## src/rtl/multi_flop_sync_filter_pkg.sv

```systemverilog
// Shared constants and helpers for the multi-channel sync/debounce/edge conditioner.
package multi_flop_sync_filter_pkg;

  localparam int MIN_STAGES        = 2;
  localparam int MIN_FILTER_CYCLES = 1;

  // Counter must hold 0..FILTER_CYCLES-1; one extra code keeps FILTER_CYCLES=1 at 1 bit.
  function automatic int cnt_width(input int filter_cycles);
    return $clog2(filter_cycles + 1);
  endfunction

endpackage

```

## src/rtl/multi_flop_sync_filter_channel.sv

```systemverilog
// One channel of stability filter plus edge detector, fed from the synchronised level.
module sync_filter_channel
  import multi_flop_sync_filter_pkg::*;
#(
  parameter int   FILTER_CYCLES = 4,
  parameter logic RESET_VALUE   = 1'b0
) (
  input  logic dest_clk,
  input  logic dest_rst_n,
  input  logic sync_in,
  output logic filt_out,
  output logic rise_pulse,
  output logic fall_pulse,
  output logic change_next
);

  localparam int              CNT_W    = cnt_width(FILTER_CYCLES);
  localparam logic [CNT_W-1:0] CNT_LAST = CNT_W'(FILTER_CYCLES - 1);

  logic [CNT_W-1:0] cnt;
  logic [CNT_W-1:0] cnt_next;
  logic             differ;
  logic             accept;
  logic             filt_next;
  logic             rise_next;
  logic             fall_next;

  // Accept happens on the edge closing the FILTER_CYCLES-th differing cycle;
  // any return to equality clears the count, so it can never pass CNT_LAST.
  always_comb begin
    differ    = (sync_in != filt_out);
    accept    = differ && (cnt == CNT_LAST);
    cnt_next  = '0;
    if (differ && !accept) cnt_next = cnt + CNT_W'(1);
    filt_next = accept ? sync_in : filt_out;
    rise_next = accept & sync_in;
    fall_next = accept & ~sync_in;
  end

  assign change_next = accept;

  always_ff @(posedge dest_clk or negedge dest_rst_n) begin
    if (!dest_rst_n) begin
      cnt        <= '0;
      filt_out   <= RESET_VALUE;
      rise_pulse <= 1'b0;
      fall_pulse <= 1'b0;
    end else begin
      cnt        <= cnt_next;
      filt_out   <= filt_next;
      rise_pulse <= rise_next;
      fall_pulse <= fall_next;
    end
  end

endmodule

```

## src/rtl/multi_flop_sync_filter.sv

```systemverilog
// Multi-channel async input conditioner: flop synchroniser, debounce filter, edge pulses.
module multi_flop_sync_filter
  import multi_flop_sync_filter_pkg::*;
#(
  parameter int                  CHANNELS      = 4,
  parameter int                  NUM_STAGES    = 2,
  parameter int                  FILTER_CYCLES = 4,
  parameter logic [CHANNELS-1:0] RESET_VALUE   = {CHANNELS{1'b0}}
) (
  input  logic                dest_clk,
  input  logic                dest_rst_n,
  input  logic [CHANNELS-1:0] async_in,
  output logic [CHANNELS-1:0] sync_out,
  output logic [CHANNELS-1:0] filt_out,
  output logic [CHANNELS-1:0] rise_pulse,
  output logic [CHANNELS-1:0] fall_pulse,
  output logic                any_change
);

  if (NUM_STAGES < MIN_STAGES) begin : g_bad_stages
    $error("multi_flop_sync_filter: NUM_STAGES must be >= 2");
  end
  if (FILTER_CYCLES < MIN_FILTER_CYCLES) begin : g_bad_filter
    $error("multi_flop_sync_filter: FILTER_CYCLES must be >= 1");
  end

  // Plain flop chain, nothing between stages, so the tool can place it as a synchroniser.
  logic [CHANNELS-1:0] stage [NUM_STAGES];

  always_ff @(posedge dest_clk or negedge dest_rst_n) begin
    if (!dest_rst_n) begin
      for (int k = 0; k < NUM_STAGES; k++) stage[k] <= RESET_VALUE;
    end else begin
      stage[0] <= async_in;
      for (int k = 1; k < NUM_STAGES; k++) stage[k] <= stage[k-1];
    end
  end

  assign sync_out = stage[NUM_STAGES-1];

  logic [CHANNELS-1:0] change_next;

  for (genvar i = 0; i < CHANNELS; i++) begin : g_chan
    sync_filter_channel #(
      .FILTER_CYCLES (FILTER_CYCLES),
      .RESET_VALUE   (RESET_VALUE[i])
    ) u_chan (
      .dest_clk    (dest_clk),
      .dest_rst_n  (dest_rst_n),
      .sync_in     (sync_out[i]),
      .filt_out    (filt_out[i]),
      .rise_pulse  (rise_pulse[i]),
      .fall_pulse  (fall_pulse[i]),
      .change_next (change_next[i])
    );
  end

  // Built from the channels' next-state accept so it lands on the same edge as the pulses.
  always_ff @(posedge dest_clk or negedge dest_rst_n) begin
    if (!dest_rst_n) any_change <= 1'b0;
    else             any_change <= |change_next;
  end

endmodule

```

## config.mk

```make
export PLATFORM = asap7
export DESIGN_NAME = multi_flop_sync_filter
export DESIGN_NICKNAME = d
export VERILOG_FILES = /design/src/rtl/multi_flop_sync_filter_pkg.sv /design/src/rtl/multi_flop_sync_filter_channel.sv /design/src/rtl/multi_flop_sync_filter.sv
export SDC_FILE = /design/constraint.sdc
export NUM_CORES = 1
export LEC_CHECK = 0
export BUFFER_PORTS_ARGS = -buffer_cell BUFx2_ASAP7_75t_R
export CAP_MARGIN = 10
export CORE_MARGIN = 1.2
export CORE_UTILIZATION = 52
export CORNER = BC
export DETAILED_ROUTE_END_ITERATION = 7
export PLACE_DENSITY = 0.86
export SLEW_MARGIN = 20
export SYNTH_ARGS = -nofsm -noshare
export SYNTH_HDL_FRONTEND = slang
export SYNTH_SLANG_ARGS = --single-unit
```

## constraint.sdc

```tcl
# times in ps, capacitances in fF
create_clock -name dest_clk -period 150 [get_ports dest_clk]
set_input_delay 22.5 -clock dest_clk [delete_from_list [all_inputs] [get_ports dest_clk]]
set_output_delay 22.5 -clock dest_clk [all_outputs]
set_load 5 [all_outputs]
```

# [Yosys cells after proc, flatten, opt, wreduce, memory -nomap -nowiden]
# Index checks and enable logic that the tools add are counted.
[op_classes] eq_ne=8 bitwise=12 n_mux=4 reduce_logical=13 n_addsub=4
[op_table] op="3-bit by 1-bit adder with 3-bit output, second input constant" count=4
[op_table] op="3-bit by 2-bit equality test with 1-bit output, second input constant" count=4
[op_table] op="3-bit 2-to-1 mux" count=4
[op_table] op="1-bit AND" count=8
[op_table] op="1-bit logical AND" count=8
[op_table] op="1-bit zero test" count=4
[op_table] op="1-bit inequality test" count=4
[op_table] op="1-bit NOT" count=4
[op_table] op="4-bit OR reduction" count=1
[word_totals] reg_bits=33 out_inout_bits=17 inputBits=6 wordCells=60

# [Logic depth before layout (Yosys ltp)]
# Gate-level depths: netlist of the first run.
[logic_depth] depth_word=5 depth_mapped=3 ltp_nobuf=3

# [Hierarchy]
# From an unflattened synthesis of the first run, not the netlist that was laid out.
[hier_totals] cells_unflattened=120 hier_area_um2=19.639
[modules_own_cells] mod="sync_filter_channel" area_per_inst_um2=3.849 seq_area_each_um2=2.274 instances=4 cells_per_inst=24
[modules_own_cells] mod="multi_flop_sync_filter" area_per_inst_um2=4.243 seq_area_each_um2=3.412 instances=1 cells_per_inst=24

# [Worst setup path after synthesis of the first run]
# OpenSTA, ideal clock, no wires.
[synth_timing] path_kind="flip-flop to flip-flop" startpoint="register g_chan[1].u_chan.cnt[0]" endpoint="register any_change" n_path_buf=0 required_ps=144.3 path_stages_with_launch=4 period_less_slack_ps=129.9 arrival_time_ps=124.2 setup_time_ps=5.7 setup_slack_ps=20.1 cell_sequence="DFFASRHQNx1 > NOR2x1 > AO33x2 > AO221x2"
[synth_between] elab_chain_cells=3
[synth_lines] element="start, declared" line_no="multi_flop_sync_filter_channel.sv:20" text="logic [CNT_W-1:0] cnt;"
[synth_lines] element="start signal, assigned" line_no="multi_flop_sync_filter_channel.sv:49" text="cnt <= cnt_next;"
[synth_lines] element="3-bit by 2-bit equality test with 1-bit output" line_no="multi_flop_sync_filter_channel.sv:32" text="accept = differ && (cnt == CNT_LAST);"
[synth_lines] element="1-bit logical AND" line_no="multi_flop_sync_filter_channel.sv:32"
[synth_lines] element="4-bit OR reduction" line_no="multi_flop_sync_filter.sv:61" text="else any_change <= |change_next;"
[synth_lines] element="end signal, assigned" line_no="multi_flop_sync_filter.sv:61"
[synth_lines] element="end, declared" line_no="multi_flop_sync_filter.sv:17" text="output logic any_change"
# Every way passes these cells.
# A chain may end at the register's enable or synchronous reset.

# [Final worst setup path of the first run]
[layout_timing] startpoint="register stage, in the netlist sync_out[2]" endpoint="register any_change"
[layout_between] elab_chain_cells=3
[layout_lines] element="start, declared" line_no="multi_flop_sync_filter.sv:28" text="logic [CHANNELS-1:0] stage [NUM_STAGES];"
[layout_lines] element="1-bit inequality test" line_no="multi_flop_sync_filter_channel.sv:31" text="differ = (sync_in != filt_out);"
[layout_lines] element="1-bit logical AND" line_no="multi_flop_sync_filter_channel.sv:32"
[layout_lines] element="4-bit OR reduction" line_no="multi_flop_sync_filter.sv:61"
# Every way passes these cells.

==> results.py, run 1 <==
metrics = {
    "routing": {
        "drt-total-wl_microns": 294,
        "routed_via_density": 5.15,
        "wl_m3_microns": 156,
        "vias": 1158,
        "drcViolationCount": 0,
        "wl_per_cell_microns": 1.31,
        "antenna_left": 0,
        "routed-wl-m4_microns": 23,
        "drtPass1Iterations": 2,
        "wl_m2_microns": 101,
        "drtIter0Drc": 24,
    },
    "floorplan": {
        "start_util": 0.547,
        "dieArea_sq_um": 73.5,
        "pin_count": 23,
        "die_h_microns": 8.57,
        "die_x_microns": 8.57,
        "core_sq_um": 36.2,
        "fp-row-count": 22,
    },
    "setup_path": {
        "crit_fanout": 4,
        "cp_cell_sequence": "BUFx3 > XOR2x2 > AO33x2 > AO221x2",
        "critPathCaptureType": "register",
        "crit_arrival_ps": 182,
        "slowest_stage": "DFFASRHQNx1",
        "reg2reg_depth": 4,
        "reg2reg_to": "any_change",
        "critPathKind": "reg2reg",
        "r2r_slack_ps": 3,
        "critPathMaxStageDelay_ps": 51,
        "worstPathBufferInverterCount": 1,
        "worstPathRequired_ps": 184,
        "critical-path-top-delay-family": "compound AO/OA/AOI/OAI gates",
        "rr_startpoint": "sync_out[2]",
        "crit_path_start_kind": "register",
    },
    "finish": {
        "areaGrowthSynthToFinish_pct": 26.1,
        "layout.nets": 186,
        "drive_above_1_share": 0.431,
        "layout_commonest_cell": "BUFx2",
        "layout.cells.most_common_list": "34 x BUFx2, 33 x DFFASRHQNx1, 33 x TIEHIx1",
        "diodes": 0,
    },
    "yosys": {
        "ys.flop_type": "DFFASRHQNx1",
        "synth_area_leaders": "DFFASRHQNx1 63%, XOR2x2 6.5%, BUFx2 5.9%",
        "yosys.area.top_type": "DFFASRHQNx1",
        "synthAdderAreaFrac": 0,
        "ys_types": 18,
        "synth_xor_area_frac": 0.0648,
        "yosys.area_share.simple": 0.119,
        "synth_area_sq_um": 19.8,
        "ys_warn_count": 1,
        "synth_comb_area_leader": "simple AND/OR/NAND/NOR gates",
        "synthCells": 119,
        "synth_top_area_share": 0.631,
        "synth.avg_cell_area_sq_um": 0.167,
        "synth-async-reset-ratio": 1.00,
        "ys_ff_latch": 33,
        "ys_seq_area_frac": 0.631,
        "synth-compound-area-share": 0.0684,
    },
    "clock_network": {
        "cts_sinks": 33,
        "cts_tree": "built",
        "clk_latency_ps": 38,
        "cts_root_buf": "BUFx2",
        "clk_path_buf_depth": 2,
        "htreeDepth": 2,
        "cts_made_buffers": 5,
        "clk_pin_slew_ps": 22,
    },
    "sta": {
        "rsz0062_at_grt": "true",
        "setup_viol": 0,
        "layout_setup_ws_ps": 2.61,
        "tns_ps": 0,
        "finalCriticalPeriod_ps": 147,
        "drv_slew": 0,
        "clock-skew-final_ps": 3.49,
        "hold_violations": 0,
        "tightestPinTransition_ps": 104,
        "timing.fmax_mhz": 6780,
        "maxSlewHeadroom": 0.676,
        "post-route-period-util": 0.983,
    },
    "power": {
        "power_density_nw_per_um2": 41600,
        "peakVddDrop_v": 0.0105,
        "leakage_nw": 10.6,
    },
    "global_route": {
        "track_usage": 0.0538,
        "grt_overflow_total": 0,
        "grt_start_max_net_pins": 34,
        "grt_pass1_vias": 1154,
        "grt_pass1_wl_microns": 497,
    },
    "hold_path": {
        "min-delay-start": "async_in[3]",
        "hold_depth": 3,
        "hold_end": "stage[7]",
        "hold_class": "in2reg",
    },
    "run_status": {
        "status": "finished clean",
    },
    "place": {
        "dp_slack_ps": 16.8,
        "place_hpwl_microns": 222,
        "portBuffers": 22,
        "gp_congestion": 0.479,
    },
    "job": {
        "cap_violations": 0,
    },
}
-- cells in the mapped netlist (4+ instances only) --
cell type	n
XOR2x2	8
DFFASRHQNx1	33
INVx1	25
AND3x1	4
OA21x2	4
AND2x2	8
BUFx2	16
OA211x2	4
-- flip-flops by register name, indices dropped and copies added, names as in the netlist --
name and cells:
g_chan.u_chan.cnt 12, g_chan.u_chan.fall_pulse 4, g_chan.u_chan.filt_out 4, g_chan.u_chan.rise_pulse 4, stage 4, sync_out 4, any_change 1
-- power breakdown --
| group | total (mW) | switching, mW | internal, mW |
|---|---|---|---|
| registers | 0.422 | 0.0686 | 0.353 |
| logic | 0.423 | 0.191 | 0.232 |
| clock network | 0.196 | 0.109 | 0.0866 |
-- how the worst max path moves through the flow --
stage	cells past startpoint	endpoint	start	slack (ps)
after global routing	4	any_change	g_chan[1].u_chan.filt_out	-0.3
after global placement	3	any_change	g_chan[1].u_chan.filt_out	21
after detailed placement	3	any_change	g_chan[2].u_chan.cnt[0]	17
final	4	any_change	sync_out[2]	3
after CTS	2	sync_out[3]	sync_out[3]	0.3
after floorplan	3	any_change	g_chan[1].u_chan.cnt[0]	20
-- cell families after synthesis --
kind of cell | count (synthesis)
xor gates and xnor gates | 8
buffers and inverters | 41
other | 1
DFF | 33
AOI/OAI and AO/OA | 12
and+or+nand+nor | 24
-- tightest hold or removal path, cell delays in order --
cell	delay [ps]
BUFx2	10
BUFx2	12
BUFx2	12
-- metrics by stage --
stage	power [mW]	util	std cells	hold slack (ps)	cell area, sq um
finish	1.04	0.689	225	4.97	25.0
global route	1.08	0.689	225	1.98	25.0
CTS	1.01	0.675	220	3.69	24.5
detailed placement	0.811	0.635	202	23.6	23.0
global placement	0.798	0.635	202	23.6	23.0
floorplan	0.761	-	151	5.60	21.2
-- final cells by class --
type / instances / area, sq um
Clock buffer: 7 / 0.612
Clock inverter: 1 / 0.0729
Fill cell: 173 / 11.3
Inverter: 25 / 1.15
Multi-Input combinational cell: 44 / 5.00
Sequential cell: 33 / 12.5
Tap cell: 44 / 1.28
Tie cell: 33 / 1.44
Timing Repair Buffer: 38 / 2.92
-- per-layer routing --
metal,track usage,vias to the layer above,share of wire
M7,0,-,0
M6,0,0,0
M5,0.0272,0,0.041
M4,0.0294,16,0.078
M3,0.109,61,0.53
M2,0.0979,639,0.34
M1,-,442,-
-- repair_timing --
item / 4_1_cts / 5_1_grt
hold buffers: 9 / 0
pin swaps: 0 / 1
hold endpoints to repair: 8 / 0
setup endpoints to repair: 1 / 8
gates cloned: 0 / 0
setup buffers: 1 / 5
gates resized for setup: 0 / 7
(Power assumes the default switching activity.)
==> run 2, diff against run 1 <==
--- a/config.mk
+++ b/config.mk
@@ -12,7 +12,10 @@
 export CORNER = BC
 export DETAILED_ROUTE_END_ITERATION = 7
 export PLACE_DENSITY = 0.86
+export SKIP_CTS_REPAIR_TIMING = 1
 export SLEW_MARGIN = 20
 export SYNTH_ARGS = -nofsm -noshare
 export SYNTH_HDL_FRONTEND = slang
+export SYNTH_HIERARCHICAL = 1
+export SYNTH_MINIMUM_KEEP_SIZE = 0
 export SYNTH_SLANG_ARGS = --single-unit
==> results.py, run 2 <==
metrics = {
    "setup_path": {
        "critPathKind": "reg2out",
        "crit_fanout": 5,
        "crit_path_start_kind": "register",
        "critPathCaptureType": "primary output",
        "rr_startpoint": "g_chan[3].u_chan/filt_out",
        "reg2reg_depth": 4,
        "r2r_slack_ps": 17,
        "worstPathRequired_ps": 128,
        "crit_arrival_ps": 121,
        "reg2reg_to": "any_change",
    },
    "place": {
        "gp_congestion": 0.504,
        "place_hpwl_microns": 211,
        "portBuffers": 22,
        "postPlaceCellArea_sq_um": 23.5,
        "dp_slack_ps": 24.2,
    },
    "sta": {
        "tightestPinTransition_ps": 104,
        "maxSlewHeadroom": 0.675,
        "clock-skew-final_ps": 2.51,
        "hold_violations": 0,
        "layout_setup_ws_ps": 6.42,
        "drv_slew": 0,
        "finalCriticalPeriod_ps": 144,
        "fin_hold_ws_ps": 1.21,
        "setup_viol": 0,
        "timing.fmax_mhz": 6960,
        "tns_ps": 0,
        "post-route-period-util": 0.957,
    },
    "finish": {
        "top_register": "g_chan.u_chan/cnt",
        "multi_input_area_sq_um": 5.29,
        "layout_commonest_cell": "BUFx2",
        "fin_area_sq_um": 25.0,
        "largest_register_ff_count": 12,
        "drive_above_1_share": 0.382,
        "layout.cells.most_common_list": "38 x BUFx2, 33 x DFFASRHQNx1, 33 x TIEHIx1",
        "areaGrowthSynthToFinish_pct": 27.2,
        "seqCellArea_sq_um": 12.5,
        "layout.nets": 191,
        "n_fill_cell": 176,
        "diodes": 0,
    },
    "hold_path": {
        "hold_class": "in2async",
    },
    "job": {
        "cap_violations": 0,
    },
    "routing": {
        "routed_via_density": 5.25,
        "antenna_left": 0,
        "wl_m3_microns": 153,
        "drt-total-wl_microns": 282,
        "routed-wl-m4_microns": 25,
        "drtPass1Iterations": 3,
        "drtIter0Drc": 20,
        "wl_per_cell_microns": 1.23,
        "vias": 1207,
        "drcViolationCount": 0,
        "wl_m2_microns": 93,
    },
    "global_route": {
        "track_usage": 0.0542,
        "m4_usage": 0.0323,
        "m3_usage": 0.114,
        "grt_start_max_net_pins": 34,
        "grt_pass1_wl_microns": 481,
        "grt_use_m2": 0.0996,
        "grt-busiest-layer": "M3",
        "grt_overflow_total": 0,
        "grt_pass1_vias": 1095,
    },
    "yosys": {
        "synth_top_area_share": 0.637,
        "yosys.area.top_type": "DFFASRHQNx1",
        "synth_most_common_cell": "DFFASRHQNx1",
        "ys_seq_area_frac": 0.637,
        "ys_types": 15,
        "ys_warn_count": 36,
        "synth_area_sq_um": 19.6,
        "synth.avg_cell_area_sq_um": 0.164,
        "synth_commonest_cells": "33 x DFFASRHQNx1, 25 x INVx1, 12 x AND2x2, 5 x OR4x1, 5 x TIEHIx1",
        "synthCells": 120,
        "synth_area_leaders": "DFFASRHQNx1 64%, INVx1 5.6%, AND2x2 5.3%",
        "ys_ff_latch": 33,
        "ys.flop_type": "DFFASRHQNx1",
        "synth-async-reset-ratio": 1.00,
    },
    "clock_network": {
        "cts_made_buffers": 5,
        "clk_pin_slew_ps": 20,
        "htreeDepth": 2,
        "cts_root_buf": "BUFx2",
        "clk_path_buf_depth": 2,
        "cts_tree": "built",
        "cts_sinks": 33,
        "clk_latency_ps": 36,
    },
    "power": {
        "leakage_nw": 10.6,
        "power.total_mw": 1.02,
        "peakVddDrop_v": 0.0105,
        "power_density_nw_per_um2": 40700,
    },
    "floorplan": {
        "fp-row-count": 22,
        "dieArea_sq_um": 73.0,
        "die_h_microns": 8.55,
        "core_sq_um": 36.2,
        "pin_count": 23,
        "die_x_microns": 8.55,
        "start_util": 0.542,
    },
    "run_status": {
        "status": "finished clean",
    },
}
run 2: cell types whose count changed after synthesis, moves of 3 or more:
cell | previous run | this run
BUFx2 | 16 | 4
AND2x2 | 8 | 12
INVx2 | 0 | 4
OA21x2 | 4 | 0
TIEHIx1 | 1 | 5
XNOR2x1 | 0 | 4
XOR2x2 | 8 | 4
OR4x1 | 2 | 5
run 2: worst max path at each step:
stage	from	endpoint	depth (start not counted)
after floorplan	sync_out[1]	any_change	4
after global placement	sync_out[0]	any_change	4
after detailed placement	sync_out[0]	any_change	4
after CTS	g_chan[1].u_chan/filt_out	filt_out[1]	2
after global routing	sync_out[2]	sync_out[2]	2
final	sync_out[3]	sync_out[3]	2
run 2: critical path: stages, from the launching register on:
cell         delay [ps]
DFFASRHQNx1          41
INVx1                19
BUFx2                25
run 2: stage by stage:
| stage | std cells | utilization |
|---|---|---|
| after floorplan | 148 | - |
| after detailed placement | 210 | 0.647 |
| after global routing | 230 | 0.689 |
| after global placement | 210 | 0.647 |
| after CTS | 218 | 0.663 |
| final | 230 | 0.689 |
run 2: area by class of cell:
| cell class | count | area share |
|---|---|---|
| sequential | 33 | 0.501 |
| multi-input combinational | 49 | 0.212 |
| timing repair buffer | 34 | 0.102 |
| tie | 33 | 0.0578 |
| inverter | 29 | 0.0537 |
| tap | 44 | 0.0513 |
| clock buffer | 8 | 0.0233 |
run 2: cells by family after synthesis:
kind of cell | share of synthesized area
XOR/XNOR | 0.0683
AO/OA/AOI/OAI | 0.0416
AND/OR/NAND/NOR | 0.160
buffers and inverters | 0.0824
other | 0.0111
flip-flops | 0.637
run 2: report_power, final:
part / internal, mW / leakage (nW) / switching [mW] / total, mW
Clock: 0.0701 / 0.348 / 0.100 / 0.170
Sequential: 0.354 / 3.63 / 0.0749 / 0.429
Combinational: 0.224 / 6.66 / 0.194 / 0.418
run 2: routing by layer:
layer	share of wire	vias to the layer above
M1	-	452
M2	0.33	678
M3	0.54	60
M4	0.089	17
M5	0.035	0
M6	0	0
M7	0	-
